===== src/rtl/adc_scan_ctrl.sv =====
// adc_scan_ctrl: scans three analog channels through a shared A/D converter.
// Each sample is captured into R0..R2. After the third capture the controller
// presents the smallest sample and its channel index to a consumer, using a
// dav_/rfd four-phase handshake.
// Optional feature macro ADC_SCAN_TIMEOUT_EN: bounds every EOC wait to
// TIMEOUT_CYCLES. On expiry the sample is forced to 0xFF and a sticky err is set.
module adc_scan_ctrl #(
    parameter int unsigned TIMEOUT_CYCLES = 255
) (
    input  logic       clock,
    input  logic       reset,
    output logic       soc,
    input  logic       eoc,
    input  logic [7:0] x,
    output logic [1:0] sel,
    output logic [7:0] min,
    output logic [1:0] chan,
    output logic       dav_,
    input  logic       rfd
`ifdef ADC_SCAN_TIMEOUT_EN
    ,
    output logic       err
`endif
);

    typedef enum logic [2:0] {
        START,
        WAIT_LO,
        WAIT_HI,
        LOAD,
        PRESENT,
        ACK
    } state_t;

    // Reject an out-of-range wait limit when the design is elaborated.
    if (TIMEOUT_CYCLES < 1 || TIMEOUT_CYCLES > 255) begin : g_bad_timeout
        $error("adc_scan_ctrl: TIMEOUT_CYCLES must be in 1..255");
    end

    state_t     state_q, state_d;
    logic       soc_q, soc_d;
    logic [1:0] sel_q, sel_d;
    logic [7:0] min_q, min_d;
    logic [1:0] chan_q, chan_d;
    logic       dav_q, dav_d;
    logic [7:0] r_q [3];
    logic [7:0] r_d [3];

    logic       capture;
    logic [7:0] cap_val;
    logic [7:0] lo_val;
    logic [1:0] lo_idx;

`ifdef ADC_SCAN_TIMEOUT_EN
    localparam logic [7:0] TMO_LIMIT = TIMEOUT_CYCLES[7:0];
    logic [7:0] cnt_q, cnt_d;
    logic       err_q, err_d;
`endif

    // Smallest of the three registered samples; strict compare keeps the lowest index on ties.
    always_comb begin
        lo_val = r_q[0];
        lo_idx = 2'd0;
        if (r_q[1] < lo_val) begin
            lo_val = r_q[1];
            lo_idx = 2'd1;
        end
        if (r_q[2] < lo_val) begin
            lo_val = r_q[2];
            lo_idx = 2'd2;
        end
    end

    // Next-state and registered-output logic of the scan/handshake controller.
    always_comb begin
        state_d = state_q;
        soc_d   = soc_q;
        sel_d   = sel_q;
        min_d   = min_q;
        chan_d  = chan_q;
        dav_d   = dav_q;
        r_d     = r_q;
        capture = 1'b0;
        cap_val = x;
`ifdef ADC_SCAN_TIMEOUT_EN
        cnt_d   = cnt_q;
        err_d   = err_q;
`endif
        case (state_q)
            START: begin
                soc_d   = 1'b1;
                state_d = WAIT_LO;
`ifdef ADC_SCAN_TIMEOUT_EN
                cnt_d   = '0;
`endif
            end
            WAIT_LO: begin
                if (!eoc) begin
                    soc_d   = 1'b0;
                    state_d = WAIT_HI;
`ifdef ADC_SCAN_TIMEOUT_EN
                    cnt_d   = '0;
`endif
                end
`ifdef ADC_SCAN_TIMEOUT_EN
                else if (cnt_q == TMO_LIMIT) begin
                    capture = 1'b1;
                    cap_val = 8'hFF;
                    soc_d   = 1'b0;
                    err_d   = 1'b1;
                end else begin
                    cnt_d = cnt_q + 8'd1;
                end
`endif
            end
            WAIT_HI: begin
                if (eoc) begin
                    capture = 1'b1;
                end
`ifdef ADC_SCAN_TIMEOUT_EN
                else if (cnt_q == TMO_LIMIT) begin
                    capture = 1'b1;
                    cap_val = 8'hFF;
                    err_d   = 1'b1;
                end else begin
                    cnt_d = cnt_q + 8'd1;
                end
`endif
            end
            LOAD: begin
                min_d   = lo_val;
                chan_d  = lo_idx;
                dav_d   = 1'b0;
                state_d = PRESENT;
            end
            PRESENT: begin
                if (rfd) begin
                    dav_d   = 1'b1;
                    state_d = ACK;
                end
            end
            ACK: begin
                if (!rfd) begin
                    sel_d   = 2'd0;
                    state_d = START;
                end
            end
            default: state_d = START;
        endcase

        // Real and timed-out captures share one path so the scan continues identically.
        if (capture) begin
            r_d[sel_q] = cap_val;
            if (sel_q < 2'd2) begin
                sel_d   = sel_q + 2'd1;
                state_d = START;
            end else begin
                state_d = LOAD;
            end
        end
    end

    // State and output registers; synchronous reset overrides every transition.
    always_ff @(posedge clock) begin
        if (reset) begin
            state_q <= START;
            soc_q   <= 1'b0;
            sel_q   <= 2'd0;
            min_q   <= '0;
            chan_q  <= 2'd0;
            dav_q   <= 1'b1;
            r_q     <= '{default: '0};
`ifdef ADC_SCAN_TIMEOUT_EN
            cnt_q   <= '0;
            err_q   <= 1'b0;
`endif
        end else begin
            state_q <= state_d;
            soc_q   <= soc_d;
            sel_q   <= sel_d;
            min_q   <= min_d;
            chan_q  <= chan_d;
            dav_q   <= dav_d;
            r_q     <= r_d;
`ifdef ADC_SCAN_TIMEOUT_EN
            cnt_q   <= cnt_d;
            err_q   <= err_d;
`endif
        end
    end

    assign soc  = soc_q;
    assign sel  = sel_q;
    assign min  = min_q;
    assign chan = chan_q;
    assign dav_ = dav_q;
`ifdef ADC_SCAN_TIMEOUT_EN
    assign err  = err_q;
`endif

endmodule


===== config.mk =====
export PLATFORM = ihp-sg13g2
export DESIGN_NAME = adc_scan_ctrl
export DESIGN_NICKNAME = d
export VERILOG_FILES = /design/src/rtl/adc_scan_ctrl.sv
export SDC_FILE = /design/constraint.sdc
export NUM_CORES = 1
export LEC_CHECK = 0
export ABC_AREA = 1
export BUFFER_PORTS_ARGS = -buffer_cell sg13g2_buf_2
export CORE_MARGIN = 20
export CORE_UTILIZATION = 40
export DETAILED_ROUTE_END_ITERATION = 10
export GPL_TIMING_DRIVEN = 0
export MAX_ROUTING_LAYER = Metal4
export RECOVER_POWER = 25
export REMOVE_ABC_BUFFERS = 1
export SLEW_MARGIN = 20
export SYNTH_ARGS = -nofsm -noshare
export SYNTH_HDL_FRONTEND = slang
export SYNTH_SLANG_ARGS = --single-unit

===== constraint.sdc =====
create_clock -name clock -period 2.2 [get_ports clock]
set_clock_uncertainty 0.1 [all_clocks]
set_input_delay 0.22 -clock clock [delete_from_list [all_inputs] [get_ports clock]]
set_output_delay 0.22 -clock clock [all_outputs]
set_load 0.05 [all_outputs]

==> flow_metrics.py, run 1 <==
metrics = {
    "job": {
        "timing.max_cap.violations": 0,
    },
    "global_routing": {
        "number_of_antenna_violations_at_the_first_check_in_global_routing": 0,
        "gr-usage-all-layers_pct": 7.44,
        "first_pass_grt_wire_length_mm": 11.7,
        "grt_pass1_vias": 2043,
        "globalRouteOverflowTotal": 0,
        "pin_count_of_the_biggest_net_entering_global_routing": 9,
    },
    "timing": {
        "finalWorstPathRequiredPeriod_ps": 1970,
        "pins_over_their_fanout_limit": 0,
        "final-setup-viol-count": 0,
        "max-slew-margin-rel_pct": 88.4,
        "worst_pin_slew_ps": 290,
        "post_route_fraction_of_the_period_consumed_by_the_critical_path_pct": 89.5,
        "number_of_slew_limit_violations_in_the_final_report": 0,
        "max_freq_mhz": 508,
        "final.hold.worst_slack_ps": 110,
        "timing_hold_violations_final": 0,
    },
    "setup_path": {
        "startpoint": "r_q[19]",
        "crit_path_start_kind": "flip-flop",
        "critical_path.max_fanout": 8,
        "rrSetupSlack_ps": 230,
        "most_numerous_cell_on_the_critical_path": "sg13g2_nand2_2",
        "critPathCaptureType": "flip-flop",
        "critical_path.cell_chain": "inv_1 -> a22oi_1 -> nand2_2 -> nand2_2 -> nand2_2 -> nand2_2 -> nand2_2 -> nand2_2 -> buf_4 -> nand2_1 -> o21ai_1 -> nor2_1 -> nor2_1 -> nand2_1 -> nand2_1 -> nand2_2 -> nand2_2 -> nand2_2 -> nand2_2 -> nand2_2 -> nand2_1 -> nand3_1 -> a21oi_1",
        "path_class": "reg2reg",
        "cpMaxStageDelayCell": "sg13g2_dfrbpq_1",
        "rr_worst_depth": 23,
        "crit_required_ps": 2200,
        "critical_path.endpoint": "min[0]",
        "timing.critical_path.arrival_ps": 1970,
        "critical_path.reg2reg.endpoint": "min[0]",
        "timing.critical_path.slowest_cell_delay_ps": 210,
        "crit-reg2reg-launch": "r_q[19]",
    },
    "clock_network": {
        "cts_root_buf": "sg13g2_buf_4",
        "cts_buffers": 9,
        "clock_latency_ps": 230,
        "h-tree-depth": 3,
        "tritoncts": "built",
        "cts.reportedPaths.clkPinSlew_ps": 50,
        "clock_tree.buffer_depth": 2,
        "clock-sinks": 41,
    },
    "synthesis": {
        "post_synth_main_area_contributors": "sg13g2_dfrbpq_1, sg13g2_a21oi_1, sg13g2_nand2_1",
        "ys_top_cells_by_count": "sg13g2_nand2_1, sg13g2_dfrbpq_1, sg13g2_a21oi_1",
        "postSynthRegisterBits": 41,
        "synth.distinct_cells": 23,
        "seq_area_frac_synth_pct": 50.1,
        "synth_largest_type_area_fraction_pct": 50.1,
        "synth.cell_area_sq_um": 4010,
        "yosysTopAreaCell": "sg13g2_dfrbpq_1",
        "yosys_most_used_dff": "sg13g2_dfrbpq_1",
        "number_of_standard_cells_after_synthesis": 280,
        "most_used_standard_cell_by_instance_count_after_synthesis": "sg13g2_nand2_1",
        "yosysWarnings": 1,
        "synthesis.area_per_instance_sq_um": 14.3,
    },
    "finish": {
        "area_growth_syn_to_layout_pct": 17.4,
        "register_area_sq_um": 2010,
        "drive_above_1_share_pct": 12.5,
        "layout.nets": 374,
        "num-fill-cells": 610,
        "antennaDiodeCount": 0,
        "multi_input_comb_area_sq_um": 1670,
    },
    "power_and_ir_drop": {
        "seqPwrFrac_pct": 49.5,
        "leakagePower_nw": 303,
        "p_comb_share_pct": 35.7,
        "internal-power_w": 0.00155,
        "power.share.clock_pct": 14.7,
        "maximum_vdd_drop_mv": 2.98,
        "power_switching_share_pct": 33.1,
        "total_power_w": 0.00231,
        "psw_w": 0.000765,
        "powerDensity_nw_per_um2": 491,
    },
    "placement": {
        "place_congestion": 0.585,
        "port_buffers": 25,
        "dpl.hpwl_mm": 5.64,
    },
    "drt": {
        "detail_route.drc_violations": 0,
        "highest_routing_layer_actually_used": "Metal4",
        "detailroute.wirelength.metal3_mm": 3.20,
        "first_pass_drt_iterations": 4,
        "dr_wl_metal4_um": 75,
        "via_per_inst": 5.38,
        "routed_wirelength_mm": 7.15,
        "detail_route.iter0.violations": 100,
        "metal2_length_mm": 3.88,
        "route.vias.total": 1976,
        "ant_nets": 0,
        "wl_per_cell_um": 19.5,
    },
    "floorplan": {
        "die_w_um": 140,
        "dieArea_sq_um": 19600,
        "core_sq_um": 9430,
        "initial_cell_density_of_the_core_pct": 42.5,
        "die_height_um": 140,
        "io-pin-count": 26,
        "inserted_tap_cell_count": 0,
        "floorplan.rows": 25,
    },
    "min_path": {
        "holdCritStartpoint": "x[4]",
        "worstHoldPathType": "in2reg",
    },
    "run_status": {
        "status": "finished clean",
    },
}
==> flip-flops by register name, summed over array words and instances (netlist names) <==
| register | cells |
|---|---|
| chan | 2 |
| dav_ | 1 |
| min | 8 |
| r_q | 24 |
| sel | 2 |
| soc | 1 |
| state_q | 3 |
==> placed cells by master, fill, tap and decap left out, types with 10 or more instances in the layout <==
cell	instances
sg13g2_a21oi_1	39
sg13g2_buf_4	10
sg13g2_buf_1	30
sg13g2_tiehi	41
sg13g2_nand2_2	14
sg13g2_nor2_1	11
sg13g2_o21ai_1	33
sg13g2_nand2_1	43
sg13g2_dfrbpq_1	40
sg13g2_buf_2	13
sg13g2_inv_1	42
sg13g2_nand3_1	23
sg13g2_a22oi_1	11
==> metrics by stage <==
step / setup WS, ps / utilization, % / std cells / TNS [ps] / area (sq um)
4_1_cts: 103 / 49.9 / 365 / 0 / 4710
6_report: 231 / 49.9 / 367 / 0 / 4710
3_3_place_gp: 202 / 46.8 / 332 / 0 / 4420
2_1_floorplan: 484 / - / 307 / 0 / 4190
3_5_place_dp: 146 / 48.1 / 349 / 0 / 4540
5_1_grt: -3.05 / 49.9 / 367 / -3.05 / 4710
==> worst min-delay path by stage <==
stage          endpoint  slack, ps  depth (start not counted)
2_1_floorplan   chan[0]        170                          1
3_3_place_gp        soc        190                          2
3_5_place_dp        soc        190                          2
4_1_cts            dav_         90                          3
5_1_grt            dav_         80                          3
6_report        r_q[20]        110                          3
==> final cells by class <==
type                            instances  area share (%)
Clock buffer                            9            2.77
Multi-Input combinational cell        187            35.3
Timing Repair Buffer                   44            7.43
Tie cell                               41            6.31
Sequential cell                        41            42.7
Inverter                               38            4.66
Clock inverter                          7           0.809
==> repair_timing <==
action	4_1_cts	5_1_grt
setup buffers	0	2
hold endpoints to repair	0	0
setup endpoints to repair	0	9
hold buffers	0	0
resized for setup	0	3
==> worst max-delay path, delay by kind of cell, from the launching register on <==
kind / cells / cell delay (ps)
AND/OR/NAND/NOR: 18 / 1090
flip-flops: 1 / 210
AO/OA/AOI/OAI: 3 / 240
buffers and inverters: 2 / 180
==> kinds of logic (layout without fill, tap and decap cells) <==
family	count (synthesis)	after routing	share of synthesized area, %
and+or+nand+nor	102	102	21.6
buffers and inverters	51	98	8.27
other	1	41	0.181
DFF	41	41	50.1
AOI/OAI and AO/OA	85	85	19.9
==> metal layers <==
metal,GRT usage [%],up-vias
Metal1,-,1091
Metal2,13.7,867
Metal3,8.35,18
Metal4,0,0
Metal5,-,-
==> power groups by stage <==
stage               Clock (W)  Combinational (W)  Sequential, W
finish               0.000340           0.000827        0.00115
global route         0.000381           0.000942        0.00115
CTS                  0.000349           0.000800        0.00115
detailed placement          0           0.000796        0.00116
global placement            0           0.000757        0.00116
floorplan                   0           0.000565        0.00120
Note: power is estimated with default switching activity, not from simulation.
==> inputs of run 2 (changes only) <==
--- a/config.mk
+++ b/config.mk
@@ -7,7 +7,6 @@
 export LEC_CHECK = 0
 export ABC_AREA = 1
 export BUFFER_PORTS_ARGS = -buffer_cell sg13g2_buf_2
-export CORE_MARGIN = 20
 export CORE_UTILIZATION = 40
 export DETAILED_ROUTE_END_ITERATION = 10
 export GPL_TIMING_DRIVEN = 0
==> flow_metrics.py, run 2 (synthesized netlist as in run 1, its figures left out) <==
metrics = {
    "timing": {
        "post_route_fraction_of_the_period_consumed_by_the_critical_path_pct": 89.1,
        "final.hold.worst_slack_ps": 103,
        "pins_over_their_fanout_limit": 0,
        "finalWorstPathRequiredPeriod_ps": 1960,
        "max_freq_mhz": 510,
        "timing_hold_violations_final": 0,
        "number_of_slew_limit_violations_in_the_final_report": 0,
        "rsz0062_at_grt": "no",
        "worst_pin_slew_ps": 287,
        "final-setup-viol-count": 0,
        "max-slew-margin-rel_pct": 88.5,
        "tns_ps": 0,
    },
    "global_routing": {
        "gr-usage-all-layers_pct": 7.73,
        "globalRouteOverflowTotal": 0,
        "pin_count_of_the_biggest_net_entering_global_routing": 9,
        "number_of_antenna_violations_at_the_first_check_in_global_routing": 0,
        "first_pass_grt_wire_length_mm": 11.2,
        "grt_pass1_vias": 1997,
    },
    "setup_path": {
        "critPathCaptureType": "flip-flop",
        "rrSetupSlack_ps": 240,
        "cpMaxStageDelayCell": "sg13g2_dfrbpq_1",
        "critical_path.cell_chain": "nor2_2 -> nor2_2 -> nand2_2 -> nand2_2 -> nand2_2 -> nand2_2 -> nand2_2 -> nand2_2 -> nand2_2 -> buf_4 -> o21ai_1 -> nor2_1 -> nor2_1 -> nand2_1 -> nand2_1 -> nand2_2 -> nand2_2 -> nand2_2 -> nand2_2 -> nand2_2 -> nand2_1 -> nand3_1 -> a21oi_1",
        "critPathTopFamily": "simple AND/OR/NAND/NOR gates",
        "crit-reg2reg-launch": "r_q[10]",
        "worstSetupPathDepth": 23,
        "critical_path.max_fanout": 8,
        "rr_worst_depth": 23,
        "timing.critical_path.slowest_cell_delay_ps": 230,
        "startpoint": "r_q[10]",
        "crit_required_ps": 2200,
        "critical_path_buf_inv_count": 1,
        "timing.critical_path.arrival_ps": 1970,
        "most_numerous_cell_on_the_critical_path": "sg13g2_nand2_2",
        "crit_path_start_kind": "flip-flop",
        "path_class": "reg2reg",
    },
    "clock_network": {
        "clock_latency_ps": 230,
        "clock-sinks": 41,
        "clock_tree.buffer_depth": 2,
        "cts_hold_buf": 0,
        "tritoncts": "built",
        "cts.reportedPaths.clkPinSlew_ps": 50,
        "cts_root_buf": "sg13g2_buf_4",
        "cts_buffers": 9,
        "h-tree-depth": 3,
    },
    "floorplan": {
        "inserted_tap_cell_count": 0,
        "dieArea_sq_um": 18300,
        "die_w_um": 135,
        "core_sq_um": 9810,
        "io-pin-count": 26,
        "initial_cell_density_of_the_core_pct": 40.9,
        "floorplan.rows": 26,
        "die_height_um": 135,
    },
    "placement": {
        "port_buffers": 25,
        "place_congestion": 0.558,
        "dpl.hpwl_mm": 5.48,
    },
    "finish": {
        "drive_above_1_share_pct": 12.8,
        "antennaDiodeCount": 0,
        "mostFrequentLayoutCells": "sg13g2_nand2_1, sg13g2_inv_1, sg13g2_tiehi, sg13g2_a21oi_1, sg13g2_dfrbpq_1",
        "top_register": "r_q",
        "fin_util_pct": 48.0,
        "layout.cells.most_common": "sg13g2_nand2_1",
        "max_reg_flops": 24,
        "layout.nets": 373,
        "area_growth_syn_to_layout_pct": 17.3,
    },
    "drt": {
        "via_per_inst": 5.27,
        "metal2_length_mm": 3.76,
        "detail_route.drc_violations": 0,
        "routed_wirelength_mm": 6.90,
        "detail_route.iter0.violations": 73,
        "route.vias.total": 1930,
        "wl_per_cell_um": 18.8,
        "ant_nets": 0,
        "dr_wl_metal4_um": 89,
        "detailroute.wirelength.metal3_mm": 3.05,
        "first_pass_drt_iterations": 4,
    },
    "job": {
        "timing.max_cap.violations": 0,
    },
    "power_and_ir_drop": {
        "leakagePower_nw": 330,
        "maximum_vdd_drop_mv": 3.88,
        "power_switching_share_pct": 33.0,
        "psw_w": 0.000760,
        "seqPwrFrac_pct": 49.8,
        "p_comb_share_pct": 35.3,
        "internal-power_w": 0.00154,
        "total_power_w": 0.00230,
        "powerDensity_nw_per_um2": 490,
        "power.share.clock_pct": 14.8,
    },
    "run_status": {
        "status": "finished clean",
    },
    "min_path": {
        "holdCritStartpoint": "x[7]",
        "worstHoldPathType": "in2reg",
        "hold_depth": 3,
    },
}
## run 2: layer usage
layer | share of wire [%] | global-route usage (%) | up-vias
Metal5 | 0 | - | -
Metal4 | 1.3 | 0 | 0
Metal3 | 44 | 8.77 | 22
Metal2 | 55 | 14.1 | 820
Metal1 | - | - | 1088
## run 2: power by group through the flow
stage                     combinational [W]  sequential [W]  clock, W
after floorplan                    0.000565         0.00120         0
after global placement             0.000758         0.00116         0
after detailed placement           0.000792         0.00116         0
after CTS                          0.000795         0.00115  0.000353
after global routing               0.000923         0.00115  0.000390
final                              0.000815         0.00115  0.000341
## run 2: area by class of cell
class | instances | area, sq um
inverters | 38 | 220
fillers | 618 | 5110
multi-input cells | 187 | 1670
repair buffers | 43 | 343
tie cells | 41 | 298
clock inverters | 7 | 38.1
flip-flops and latches | 41 | 2010
clock buffers | 9 | 131
## run 2: timing repair
item	in CTS	in global routing
setup buffers	0	1
gates resized for setup	0	4
endpoints found under the setup margin	0	9
## run 2: final timing paths
| check | end |
|---|---|
| max reg2reg | min[0] |
| min | r_q[15] |
| max | min[0] |
| min reg2reg | min[6] |
## run 2: worst min-delay path, cell delays in order
cell and delay (ps):
sg13g2_buf_2 70, sg13g2_o21ai_1 90, sg13g2_a21oi_1 30
## run 2: metrics by stage
stage               instances  instance area (sq um)  setup WS, ps
floorplan                 307                   4190           484
global placement          332                   4420           205
detailed placement        349                   4540           140
CTS                       365                   4710           116
global route              366                   4710          15.1
finish                    366                   4710           240
==> inputs of run 3 (changes only) <==
--- a/config.mk
+++ b/config.mk
@@ -7,10 +7,11 @@
 export LEC_CHECK = 0
 export ABC_AREA = 1
 export BUFFER_PORTS_ARGS = -buffer_cell sg13g2_buf_2
-export CORE_UTILIZATION = 40
+export CORE_UTILIZATION = 51
 export DETAILED_ROUTE_END_ITERATION = 10
 export GPL_TIMING_DRIVEN = 0
 export MAX_ROUTING_LAYER = Metal4
+export PLACE_DENSITY = 0.73
 export RECOVER_POWER = 25
 export REMOVE_ABC_BUFFERS = 1
 export SLEW_MARGIN = 20
==> flow_metrics.py, run 3 (synthesized netlist as in run 1, its figures left out) <==
metrics = {
    "run_status": {
        "status": "finished clean",
    },
    "timing": {
        "finalWorstPathRequiredPeriod_ps": 2000,
        "final-setup-viol-count": 0,
        "max-slew-margin-rel_pct": 88.6,
        "number_of_slew_limit_violations_in_the_final_report": 0,
        "timing_hold_violations_final": 0,
        "worst_pin_slew_ps": 287,
        "tns_ps": 0,
        "max_freq_mhz": 501,
        "post_route_fraction_of_the_period_consumed_by_the_critical_path_pct": 90.7,
        "pins_over_their_fanout_limit": 0,
    },
    "power_and_ir_drop": {
        "power_switching_share_pct": 33.3,
        "maximum_vdd_drop_mv": 5.36,
        "internal-power_w": 0.00155,
        "power.share.clock_pct": 14.8,
        "leakagePower_nw": 201,
        "seqPwrFrac_pct": 49.2,
        "psw_w": 0.000776,
        "p_comb_share_pct": 36.0,
        "powerDensity_nw_per_um2": 495,
    },
    "drt": {
        "dr_wl_metal4_um": 111,
        "detailroute.wirelength.metal3_mm": 3.14,
        "routed_wirelength_mm": 7.13,
        "via_per_inst": 5.53,
        "route.vias.total": 2023,
        "wl_per_cell_um": 19.5,
        "metal2_length_mm": 3.88,
        "ant_nets": 0,
        "detail_route.drc_violations": 0,
        "first_pass_drt_iterations": 4,
        "detail_route.iter0.violations": 89,
    },
    "finish": {
        "finalInstanceArea_sq_um": 4700,
        "num-fill-cells": 437,
        "antennaDiodeCount": 0,
        "area_growth_syn_to_layout_pct": 17.2,
        "layout.cells.most_common": "sg13g2_nand2_1",
        "max_reg_flops": 24,
        "layout.nets": 373,
        "mostFrequentLayoutCells": "sg13g2_nand2_1, sg13g2_inv_1, sg13g2_dfrbpq_1, sg13g2_tiehi, sg13g2_a21oi_1",
        "drive_above_1_share_pct": 12.3,
        "top_register": "r_q",
    },
    "setup_path": {
        "timing.critical_path.arrival_ps": 2000,
        "critical_path.max_fanout": 8,
        "crit_path_start_kind": "flip-flop",
        "crit_required_ps": 2210,
        "path_class": "reg2reg",
        "critPathCaptureType": "flip-flop",
    },
    "global_routing": {
        "gr-usage-all-layers_pct": 9.57,
        "pin_count_of_the_biggest_net_entering_global_routing": 9,
        "grt_pass1_vias": 2075,
        "metal3_usage_pct": 10.4,
        "most_utilized_layer_in_the_global_route_result": "Metal2",
        "globalRoutemetal4Util_pct": 0,
        "globalRouteOverflowTotal": 0,
        "first_pass_grt_wire_length_mm": 11.9,
        "grt_use_metal2_pct": 18.1,
        "number_of_antenna_violations_at_the_first_check_in_global_routing": 0,
    },
    "clock_network": {
        "cts.reportedPaths.clkPinSlew_ps": 50,
        "clock_tree.buffer_depth": 2,
        "cts_buffers": 9,
        "cts_hold_buf": 0,
        "h-tree-depth": 3,
        "tritoncts": "built",
        "clock_latency_ps": 240,
        "clock-sinks": 41,
        "cts_root_buf": "sg13g2_buf_4",
    },
    "floorplan": {
        "io-pin-count": 26,
        "inserted_tap_cell_count": 0,
        "die_w_um": 124,
        "die_height_um": 124,
        "initial_cell_density_of_the_core_pct": 52.3,
        "floorplan.rows": 23,
        "dieArea_sq_um": 15300,
        "core_sq_um": 7680,
    },
    "placement": {
        "port_buffers": 25,
        "place_congestion": 0.573,
        "dpl.hpwl_mm": 5.63,
        "dpl_cell_area_sq_um": 4530,
    },
    "min_path": {
        "worstHoldPathType": "in2reg",
    },
    "job": {
        "timing.max_cap.violations": 0,
    },
}
-- run 3: changes by cell type in the layout (fill, tap and decap cells not counted) --
| cell | previous run | this run |
|---|---|---|
| sg13g2_dfrbpq_2 | 2 | 0 |
| sg13g2_dfrbpq_1 | 39 | 41 |
-- run 3: through the flow --
step	power (W)	cells	worst slack, ps	utilization, %	hold WS (ps)
floorplan	0.00177	307	484	-	170
global placement	0.00191	332	208	57.5	187
detailed placement	0.00196	348	107	59.1	196
CTS	0.00230	364	80.8	61.2	96.4
global route	0.00248	366	-9.01	61.2	82.2
finish	0.00233	366	204	61.2	106
-- run 3: power by group through the flow --
stage / clock network (W) / registers (W) / logic [W]
6_report: 0.000345 / 0.00115 / 0.000839
5_1_grt: 0.000385 / 0.00115 / 0.000942
2_1_floorplan: 0 / 0.00120 / 0.000565
3_5_place_dp: 0 / 0.00116 / 0.000796
4_1_cts: 0.000351 / 0.00115 / 0.000799
3_3_place_gp: 0 / 0.00116 / 0.000753
-- run 3: per-layer routing --
metal / vias up / part of all wire [%]
Metal1: 1091 / -
Metal5: - / 0
Metal2: 901 / 54
Metal3: 31 / 44
Metal4: 0 / 1.6
-- run 3: timing repair --
| item | 4_1_cts | 5_1_grt |
|---|---|---|
| hold endpoints to repair | 0 | 0 |
| setup buffers | 0 | 2 |
| endpoints found under the setup margin | 0 | 9 |
| resized for setup | 0 | 2 |
-- run 3: cell type report --
cell class | instances | area, sq um | area share, %
timing repair buffer | 43 | 343 | 7.29
tie | 41 | 298 | 6.33
inverter | 38 | 220 | 4.67
clock buffer | 9 | 131 | 2.78
multi-input combinational | 187 | 1670 | 35.4
clock inverter | 7 | 38.1 | 0.810
sequential | 41 | 2010 | 42.7
-- run 3: path summary, 6_finish.rpt --
path / start / endpoint / slack, ps / depth (start not counted)
max: r_q[17] / min[5] / 200 / 25
min reg2reg: min[2] / min[2] / 210 / 2
max reg2reg: r_q[17] / min[5] / 200 / 25
min: x[7] / r_q[15] / 110 / 3
-- run 3: worst max-delay path, cell delays in order, from the launching register on --
cell             delay, ps
sg13g2_dfrbpq_1        220
sg13g2_inv_4            40
sg13g2_nor2_1           90
sg13g2_nor2_2           50
sg13g2_nand2_2          30
sg13g2_nand2_2          50
sg13g2_nand2_2          40
sg13g2_nand2_2          50
sg13g2_nand2_2          30
sg13g2_nand2_2          80
sg13g2_nand2_2          50
sg13g2_buf_4           130
sg13g2_nand2_1          60
sg13g2_o21ai_1          80
sg13g2_nor2_1           60
sg13g2_nor2_1           60
sg13g2_nand2_1          60
sg13g2_nand2_1          50
sg13g2_nand2_2          50
sg13g2_nand2_2          30
sg13g2_nand2_2          40
sg13g2_nand2_2          70
sg13g2_nand2_2         130
sg13g2_nand2_1          60
sg13g2_nand3_1          80
sg13g2_a21oi_1          90
